<file path="config.mk">
export PLATFORM = asap7
export DESIGN_NAME = ac_store_buffer_flat
export DESIGN_NICKNAME = d
export VERILOG_FILES = /design/src/rtl/ac_store_buffer_pkg.sv /design/src/rtl/ac_store_buffer_if.sv /design/src/rtl/ac_store_buffer_store_fifo.sv /design/src/rtl/ac_store_buffer.sv /design/src/flat_wrapper.sv
export SDC_FILE = /design/constraint.sdc
export NUM_CORES = 1
export LEC_CHECK = 0
export ABC_AREA = 0
export BUFFER_PORTS_ARGS = -buffer_cell BUFx4_ASAP7_75t_R
export CAP_MARGIN = 5
export CORE_UTILIZATION = 35
export CORNER = BC
export DETAILED_ROUTE_END_ITERATION = 16
export GPL_TIMING_DRIVEN = 1
export PLACE_DENSITY_LB_ADDON = 0.05
export SLEW_MARGIN = 20
export SYNTH_ARGS = -nofsm -noshare
export SYNTH_HDL_FRONTEND = slang
export SYNTH_SLANG_ARGS = --single-unit
</file>
<file path="constraint.sdc">
# times in ps, capacitances in fF
create_clock -name clk -period 170 [get_ports clk]
set_input_delay 17 -clock clk [delete_from_list [all_inputs] [get_ports clk]]
set_output_delay 17 -clock clk [all_outputs]
set_load 2 [all_outputs]
</file>
<file path="src/rtl/ac_store_buffer_pkg.sv">
// Shared constants, store-entry layout and write-FSM states for the AC store buffer.
package ac_store_buffer_pkg;
  localparam int WORD_SIZE  = 24;
  localparam int ADDR_WIDTH = 16;
  localparam int DEPTH      = 4;
  localparam int PTR_W      = $clog2(DEPTH);
  localparam int CNT_W      = PTR_W + 1;

  typedef struct packed {
    logic [ADDR_WIDTH-1:0] addr;
    logic [WORD_SIZE-1:0]  data;
  } st_entry_t;

  typedef enum logic {
    S_IDLE  = 1'b0,
    S_WRITE = 1'b1
  } wr_state_e;
endpackage

</file>
<file path="src/rtl/ac_store_buffer_if.sv">
// Store-side, load-hazard and memory-write-port signals of the AC store buffer.
interface ac_store_buffer_if;
  import ac_store_buffer_pkg::*;

  logic                  st_en;
  logic [ADDR_WIDTH-1:0] st_addr;
  logic [WORD_SIZE-1:0]  ac_data;
  logic                  st_ready;
  logic [ADDR_WIDTH-1:0] ld_addr;
  logic                  ld_hazard;
  logic                  mem_wr_req;
  logic [ADDR_WIDTH-1:0] mem_wr_addr;
  logic [WORD_SIZE-1:0]  mem_wr_data;
  logic                  mem_wr_ack;
  logic [CNT_W-1:0]      pending;
  logic                  idle;

  modport slave (
    input  st_en, st_addr, ac_data, ld_addr, mem_wr_ack,
    output st_ready, ld_hazard, mem_wr_req, mem_wr_addr, mem_wr_data, pending, idle
  );

  modport master (
    output st_en, st_addr, ac_data, ld_addr, mem_wr_ack,
    input  st_ready, ld_hazard, mem_wr_req, mem_wr_addr, mem_wr_data, pending, idle
  );
endinterface

</file>
<file path="src/rtl/ac_store_buffer_store_fifo.sv">
// Circular buffer of pending stores; exposes the whole array plus a valid mask
// so the top can compare every live entry against the load address.
module store_fifo
  import ac_store_buffer_pkg::*;
(
  input  logic             clk,
  input  logic             rst,
  input  logic             push_i,
  input  logic             pop_i,
  input  st_entry_t        wr_entry_i,
  output st_entry_t        head_o,
  output st_entry_t        head_next_o,
  output st_entry_t        entries_o [DEPTH],
  output logic [DEPTH-1:0] valid_o,
  output logic [CNT_W-1:0] count_o,
  output logic             full_o,
  output logic             empty_o
);

  st_entry_t        mem_q [DEPTH];
  logic [PTR_W-1:0] wr_ptr_q;
  logic [PTR_W-1:0] rd_ptr_q;
  logic [PTR_W-1:0] rd_next_s;
  logic [CNT_W-1:0] count_q;
  logic             push_s;
  logic             pop_s;

  assign full_o      = (count_q == CNT_W'(DEPTH));
  assign empty_o     = (count_q == CNT_W'(0));
  assign push_s      = push_i && !full_o;
  assign pop_s       = pop_i && !empty_o;
  assign rd_next_s   = rd_ptr_q + PTR_W'(1);
  assign head_o      = mem_q[rd_ptr_q];
  assign head_next_o = mem_q[rd_next_s];
  assign entries_o   = mem_q;
  assign count_o     = count_q;

  always_ff @(posedge clk) begin
    if (rst) begin
      wr_ptr_q <= '0;
      rd_ptr_q <= '0;
      count_q  <= '0;
    end else begin
      if (push_s) wr_ptr_q <= wr_ptr_q + PTR_W'(1);
      if (pop_s)  rd_ptr_q <= rd_next_s;
      case ({push_s, pop_s})
        2'b10:   count_q <= count_q + CNT_W'(1);
        2'b01:   count_q <= count_q - CNT_W'(1);
        default: count_q <= count_q;
      endcase
    end
  end

  always_ff @(posedge clk) begin
    if (push_s) mem_q[wr_ptr_q] <= wr_entry_i;
  end

  // An entry is live when its distance from the read pointer is below the count.
  always_comb begin
    valid_o = '0;
    for (int i = 0; i < DEPTH; i++) begin
      valid_o[i] = ({1'b0, PTR_W'(i) - rd_ptr_q} < count_q);
    end
  end

endmodule

</file>
<file path="src/rtl/ac_store_buffer.sv">
// Store buffer between AC and data memory: queues stores, drains them in order
// through a registered write port, and flags loads that hit a pending address.
module ac_store_buffer
  import ac_store_buffer_pkg::*;
(
  input logic              clk,
  input logic              rst,
  ac_store_buffer_if.slave bus
);

  wr_state_e             state_q, state_d;
  logic                  req_q, req_d;
  logic [ADDR_WIDTH-1:0] addr_q, addr_d;
  logic [WORD_SIZE-1:0]  data_q, data_d;

  st_entry_t             head_s;
  st_entry_t             head_next_s;
  st_entry_t             push_entry_s;
  st_entry_t             entries_s [DEPTH];
  logic [DEPTH-1:0]      valid_s;
  logic [CNT_W-1:0]      count_s;
  logic                  full_s;
  logic                  empty_s;
  logic                  push_s;
  logic                  pop_s;
  logic                  hazard_s;

  assign push_entry_s = {bus.st_addr, bus.ac_data};
  assign push_s       = bus.st_en && !full_s;
  assign pop_s        = (state_q == S_WRITE) && bus.mem_wr_ack;

  store_fifo u_fifo (
    .clk         (clk),
    .rst         (rst),
    .push_i      (push_s),
    .pop_i       (pop_s),
    .wr_entry_i  (push_entry_s),
    .head_o      (head_s),
    .head_next_o (head_next_s),
    .entries_o   (entries_s),
    .valid_o     (valid_s),
    .count_o     (count_s),
    .full_o      (full_s),
    .empty_o     (empty_s)
  );

  always_ff @(posedge clk) begin
    if (rst) begin
      state_q <= S_IDLE;
      req_q   <= 1'b0;
      addr_q  <= '0;
      data_q  <= '0;
    end else begin
      state_q <= state_d;
      req_q   <= req_d;
      addr_q  <= addr_d;
      data_q  <= data_d;
    end
  end

  // The write port is loaded with the entry that will be head after this edge;
  // with one entry left and a same-cycle push, that is the incoming store.
  always_comb begin
    state_d = state_q;
    req_d   = req_q;
    addr_d  = addr_q;
    data_d  = data_q;
    case (state_q)
      S_IDLE: begin
        if (!empty_s) begin
          state_d = S_WRITE;
          req_d   = 1'b1;
          addr_d  = head_s.addr;
          data_d  = head_s.data;
        end else begin
          state_d = S_IDLE;
          req_d   = 1'b0;
        end
      end
      S_WRITE: begin
        if (bus.mem_wr_ack) begin
          if (count_s > CNT_W'(1)) begin
            addr_d = head_next_s.addr;
            data_d = head_next_s.data;
          end else if (push_s) begin
            addr_d = push_entry_s.addr;
            data_d = push_entry_s.data;
          end else begin
            state_d = S_IDLE;
            req_d   = 1'b0;
          end
        end else begin
          state_d = S_WRITE;
          req_d   = 1'b1;
        end
      end
      default: begin
        state_d = S_IDLE;
        req_d   = 1'b0;
      end
    endcase
  end

  always_comb begin
    hazard_s = 1'b0;
    for (int i = 0; i < DEPTH; i++) begin
      hazard_s = hazard_s | (valid_s[i] && (entries_s[i].addr == bus.ld_addr));
    end
  end

  assign bus.st_ready    = !full_s;
  assign bus.ld_hazard   = hazard_s;
  assign bus.mem_wr_req  = req_q;
  assign bus.mem_wr_addr = addr_q;
  assign bus.mem_wr_data = data_q;
  assign bus.pending     = count_s;
  assign bus.idle        = empty_s && (state_q == S_IDLE);

endmodule
</file>
<file path="src/flat_wrapper.sv">
// flat-port wrapper written by rule: the top's interface ports become plain ports
module ac_store_buffer_flat import ac_store_buffer_pkg::*;
  (clk, rst, bus_st_en, bus_st_addr, bus_ac_data, bus_ld_addr, bus_mem_wr_ack, bus_st_ready, bus_ld_hazard, bus_mem_wr_req, bus_mem_wr_addr, bus_mem_wr_data, bus_pending, bus_idle);
  ac_store_buffer_if bus_i ();
  input logic clk;
  input logic rst;
  input wire logic [$bits(bus_i.st_en)-1:0] bus_st_en;
  input wire logic [$bits(bus_i.st_addr)-1:0] bus_st_addr;
  input wire logic [$bits(bus_i.ac_data)-1:0] bus_ac_data;
  input wire logic [$bits(bus_i.ld_addr)-1:0] bus_ld_addr;
  input wire logic [$bits(bus_i.mem_wr_ack)-1:0] bus_mem_wr_ack;
  output wire logic [$bits(bus_i.st_ready)-1:0] bus_st_ready;
  output wire logic [$bits(bus_i.ld_hazard)-1:0] bus_ld_hazard;
  output wire logic [$bits(bus_i.mem_wr_req)-1:0] bus_mem_wr_req;
  output wire logic [$bits(bus_i.mem_wr_addr)-1:0] bus_mem_wr_addr;
  output wire logic [$bits(bus_i.mem_wr_data)-1:0] bus_mem_wr_data;
  output wire logic [$bits(bus_i.pending)-1:0] bus_pending;
  output wire logic [$bits(bus_i.idle)-1:0] bus_idle;
  assign bus_i.st_en = bus_st_en;
  assign bus_i.st_addr = bus_st_addr;
  assign bus_i.ac_data = bus_ac_data;
  assign bus_i.ld_addr = bus_ld_addr;
  assign bus_i.mem_wr_ack = bus_mem_wr_ack;
  assign bus_st_ready = bus_i.st_ready;
  assign bus_ld_hazard = bus_i.ld_hazard;
  assign bus_mem_wr_req = bus_i.mem_wr_req;
  assign bus_mem_wr_addr = bus_i.mem_wr_addr;
  assign bus_mem_wr_data = bus_i.mem_wr_data;
  assign bus_pending = bus_i.pending;
  assign bus_idle = bus_i.idle;
  ac_store_buffer u_core (.clk(clk), .rst(rst), .bus(bus_i));
endmodule
</file>
## Yosys cells after proc, flatten, opt, wreduce, memory -nomap -nowiden

Cells that the tools add are included.

- Logic and storage cells: 96
- Bits in registers: 209
- Output and inout bits: 47

- $lt $le $gt $ge: 9
- Reduce and logical (&&, ||, !) cells: 16
- Equal/unequal tests: 12
- Bitwise logic cells: 7
- Mux-type cells: 29
- $add $sub $neg: 8

Operator list:

| kind | number |
|---|---|
| two-way mux 40 bit | 5 |
| binary-select mux 40 bit (select 2 bit) | 2 |
| bitwise mux 160 bit | 1 |
| two-way mux 24 bit | 4 |
| demux 40 bit (select 2 bit) | 1 |
| == test 16 bit | 4 |
| two-way mux 16 bit | 4 |
| one-hot mux 24 bit (2 select lines) | 1 |
| one-hot mux 16 bit (2 select lines) | 1 |
| < comparator 2 x 3 -> 1 bit | 4 |
| logical AND 1 bit | 10 |
| greater-or-equal comparator 3 bit, second input constant | 3 |
| inequality test 3 bit, second input constant | 3 |
| NOT 2 -> 3 bit | 3 |
| two-way mux 1 bit | 7 |
| one-hot mux 3 bit (2 select lines) | 1 |
| adder 2 x 1 -> 2 bit, second input constant | 2 |
| inequality test 2 bit, second input constant | 2 |
| one-hot mux 1 bit (2 select lines) | 2 |
| subtractor 1 x 2 -> 2 bit, first input constant | 2 |
| subtractor 2 bit, first input constant | 2 |
| adder 3 x 1 -> 3 bit, second input constant | 1 |
| == test 3 bit, second input constant | 1 |
| greater-than comparator 3 x 1 -> 1 bit, second input constant | 1 |
| 11 further kinds | 14 |

## Depth between registers and ports, before layout

- Depth after elaboration: 8
- Gate-level depth with buffers: 9

## Hierarchy

From an unflattened synthesis, not the netlist that was laid out.

- Cells, all modules: 1,685
- Area, all modules: 193.068 µm²

Modules (own cells, without submodules):

| module | instances | cells an instance | area an instance (µm²) | sequential area each (µm²) |
|---|---|---|---|---|
| store_fifo | 1 | 1,208 | 138.991 | 48.697 |
| ac_store_buffer | 1 | 477 | 54.077 | 12.247 |

## Worst setup path after synthesis

Ideal clock, no wire load.

- Path type: reg2out
- Start point: register u_core.u_fifo.rd_ptr_q[0]
- End point: output port bus_ld_hazard
- Required time: 153.0 ps
- Cell stages (with the launch flop): 9
- Slack: -21.1 ps
- Path buffers: 3
- Data arrival time: 174.1 ps
- Cells stage by stage: DFFHQNx1 > BUFx3 > BUFx6f > BUFx6f > AO21x1 > NAND2x1 > AO21x1 > AO33x2 > AO221x1

- Word-level cells in the longest chain between the ends: 6
- Elaborated cells between the ends (all ways): 15
- Those cells by class: add/sub (4); order compare (4); bitwise (3); reduce/logical (4)

Ends and longest elaborated chain:

| item | RTL line | source |
|---|---|---|
| start: declaration | ac_store_buffer_store_fifo.sv:22 | `logic [PTR_W-1:0] rd_ptr_q;` |
| start signal: assignment | ac_store_buffer_store_fifo.sv:45 | `if (pop_s) rd_ptr_q <= rd_next_s;` |
| subtractor 1 x 2 -> 2 bit | ac_store_buffer_store_fifo.sv:62 | `valid_o[i] = ({1'b0, PTR_W'(i) - rd_ptr_q} < count_q);` |
| < comparator 2 x 3 -> 1 bit | ac_store_buffer_store_fifo.sv:62 |  |
| logical AND 1 bit | ac_store_buffer.sv:107 | `hazard_s = hazard_s \| (valid_s[i] && (entries_s[i].addr == bus.ld_addr));` |
| bitwise OR 1 bit (2 in a row) | ac_store_buffer.sv:107 |  |
| bitwise OR 1 bit (*) | ac_store_buffer.sv:107 |  |
| end: declaration | flat_wrapper.sv:13 | `output wire logic [$bits(bus_i.ld_hazard)-1:0] bus_ld_hazard;` |

Mark *: on every way between the ends. The rest lies on a longest branch, timed or not.

## Worst setup path after layout

- Start point: register u_core.u_fifo.mem_q, in the netlist u_core.u_fifo.entries_o[34]
- End point: output port bus_ld_hazard

- Word-level cells in the longest chain between the ends: 3

Ends and longest elaborated chain:

| item | RTL line | source |
|---|---|---|
| start: declaration | ac_store_buffer_store_fifo.sv:20 | `st_entry_t mem_q [DEPTH];` |
| start signal: indexed assignment | ac_store_buffer_store_fifo.sv:55 | `if (push_s) mem_q[wr_ptr_q] <= wr_entry_i;` |
| == test 16 bit | ac_store_buffer.sv:107 |  |
| logical AND 1 bit | ac_store_buffer.sv:107 |  |
| bitwise OR 1 bit | ac_store_buffer.sv:107 |  |

No other way between the ends.

==> results_dict.tcl <==
set metrics [dict create \
    run_status "finished, violations left" \
    violations "setup timing" \
    yosysWarnings 1 \
    initialDrtViolationCount 331 \
    syn_area_per_cell_um2 0.123 \
    first_pass_iters 4 \
    netlist_instances 1482 \
    switching_share_pct 31.5 \
    grt-ovfl-total 0 \
    final_common_cell "DFFHQNx1" \
    cell_internal_pwr_uw 6730 \
    worst_slew_pin_slew_ps 77.3 \
    io_buffers 106 \
    drc 0 \
    vias 14923 \
    grt_pass1_wl_um 7810 \
    worstSetupEndpointType "output pin" \
    wl_per_cell_um 2.72 \
    pin_count 107 \
    dp_worst_setup_slack_ps -33.7 \
    fin_crit_sh_pct 152 \
    worstPathBufferInverterCount 1 \
    whs_ps 1.92 \
    crit_arrival_ps 242 \
    path_delay_family "simple AND/OR/NAND/NOR gates" \
    period_needed_ps 259 \
    die-area_um2 618 \
    syn_area_um2 183 \
    cap_violations 0 \
    grt_max_degree 35 \
    leakage_uw 0.193 \
    utilization_pct 48.0 \
    max_freq_ghz 3.86 \
    rsz0062_at_grt "true" \
    numCtsBuffers 15 \
    start_util_pct 35.4 \
    seq_area_um2 61.0 \
    hold_viol 0 \
    cts_root_buf "BUFx8" \
    comb_power_share_pct 46.3 \
    synth_fp_nets 1542 \
    maxSlewViolCount 0 \
    die_w_um 24.9 \
    seq_area_frac_synth_pct 33.3 \
    hp-class "in2reg" \
    fp-row-count 84 \
    n_fill_cell 2732 \
    cts_tree "built" \
    ys_ff_latch 209 \
    cts.clk_slew.worst_paths_ps 14 \
    path_cells "XNOR2x2 -> OR4x1 -> OR5x1 -> AOI21x1 -> AO221x1 -> BUFx4f" \
    relSlewSlack_pct 75.8 \
    coreArea_um2 517 \
    cts_buffer_depth 3 \
    r2r_cells 11 \
    via_per_inst 7.21 \
    startpoint_type "register" \
    power_density_nw_per_um2 39700 \
    finalWeightedCongestion 0.546 \
    synthToLayoutAreaGrowth_pct 35.6 \
    dp_hpwl_um 3300 \
    p_sw_uw 3100 \
    die_y_um 24.9 \
    p_clk_share_pct 17.3 \
    finalSetupViolCount 215 \
    diodes 0 \
    ant_nets 0 \
    crit_path_max_fanout 2 \
    power_uw 9840 \
    htree_levels 1 \
    cpMaxStageDelayCell "DFFHQNx1" \
    holdPathStages 4 \
    path_class "reg2out" \
    post-route-worst-setup-slack_ps -89.1 \
    path_depth 6 \
    nets 1953 \
    wirelength_um 5630 \
    clk_latency_ps 64 \
    grt_pass1_vias 13048 \
    cts.sinks 209 \
    mostFrequentLayoutCells "205 x DFFHQNx1, 168 x INVx1, 161 x AO21x2" \
    synth_cell_types 33 \
    p_seq_share_pct 36.4 \
    grt_use_total_pct 10.3 \
    multi_input_area_um2 107 \
    slowest_delay_ps 42 \
    skew_ps 4.81 \
    layout-drive-gt1-share_pct 55.0 \
    required_ps 153 \
    peakVddDrop_mv 10.2 \
]
[sequential cells by signal, indices dropped and copies added (netlist names)]
| signal | count |
|---|---|
| u_core.u_fifo.rd_ptr_q | 2 |
| u_core.state_q | 1 |
| u_core.u_fifo.entries_o | 160 |
| u_core.bus.mem_wr_addr | 16 |
| u_core.bus.mem_wr_data | 24 |
| u_core.u_fifo.count_o | 3 |
| u_core.u_fifo.wr_ptr_q | 2 |
| u_core.bus.mem_wr_req | 1 |
[tightest hold or removal path, cell delays in order]
cell and delay [ps]:
BUFx2 10, BUFx4 17, BUFx2 16, AO21x2 18
[worst paths after layout]
kind,start,end,slack (ps)
min reg2reg,u_core.bus.mem_wr_data[1],u_core.bus.mem_wr_data[1],43
max,u_core.u_fifo.entries_o[34],bus_ld_hazard,-89
max reg2reg,u_core.u_fifo.count_o[1],u_core.bus.mem_wr_addr[5],-68
min,bus_st_addr[4],u_core.u_fifo.entries_o[68],2
[power groups by stage]
stage	combinational, uW	clock (uW)	sequential [uW]
global route	4740	1770	3620
finish	4550	1700	3580
global placement	4070	0	3630
CTS	4410	1730	3570
floorplan	2930	0	3780
detailed placement	4070	0	3630
[metal layers]
metal  vias up  wire (um)  track usage [%]
M7           -          0                0
M6           0          0                0
M5           2        100             1.24
M4          97        351             1.57
M3         668       2800             21.8
M2        8320       2380             25.0
M1        5836          -                -
[final cells by class]
class | instances | share of cell area [%]
inverter | 172 | 3.11
clock inverter | 2 | 0.182
clock buffer | 23 | 2.33
sequential | 209 | 24.6
tap | 168 | 1.98
timing repair buffer | 512 | 24.5
multi-input combinational | 983 | 43.3
[Yosys cell counts, drive strengths merged]
library cell / count / area [um2]
AND2: 7 / 0.671
AND3: 8 / 0.714
AND4: 6 / 0.612
AND5: 6 / 0.700
AO21: 247 / 23.9
AO221: 41 / 5.98
AO32: 40 / 4.67
AO33: 1 / 0.146
AOI21: 4 / 0.467
AOI211: 1 / 0.175
AOI22: 1 / 0.146
BUF: 124 / 13.5
DFFHQN: 209 / 60.9
INV: 172 / 7.52
MAJ: 2 / 0.262
NAND2: 125 / 11.0
NOR2: 201 / 17.6
OA21: 5 / 0.510
OA211: 120 / 14.0
OAI21: 1 / 0.117
OR2: 42 / 3.67
OR3: 46 / 4.02
OR4: 3 / 0.306
OR5: 2 / 0.233
XNOR2: 19 / 3.05
XOR2: 49 / 7.86
[cell families after synthesis]
logic type      count (synthesis)  share of synthesized area [%]
compound gates                461                           27.4
simple gates                  446                           21.6
buf+inv                       296                           11.5
flops                         209                           33.3
xor+xnor                       68                           5.97
fa+ha+maj                       2                          0.144
[timing repair]
item,4_1_cts,5_1_grt
gates resized for setup,186,107
endpoints found under the setup margin,209,214
pin swaps,14,13
cloned,45,17
hold buffers,89,7
setup buffers,44,33
hold endpoints to repair,168,12
[through the flow]
stage                     TNS, ps  cells  instance area (um2)
after floorplan             -3162   1482                  188
after detailed placement    -5322   1817                  208
after global placement      -5055   1817                  208
after CTS                   -5695   2020                  238
final                       -8490   2069                  248
after global routing        -9314   2069                  248
Note: power is estimated with default switching activity, not from simulation.
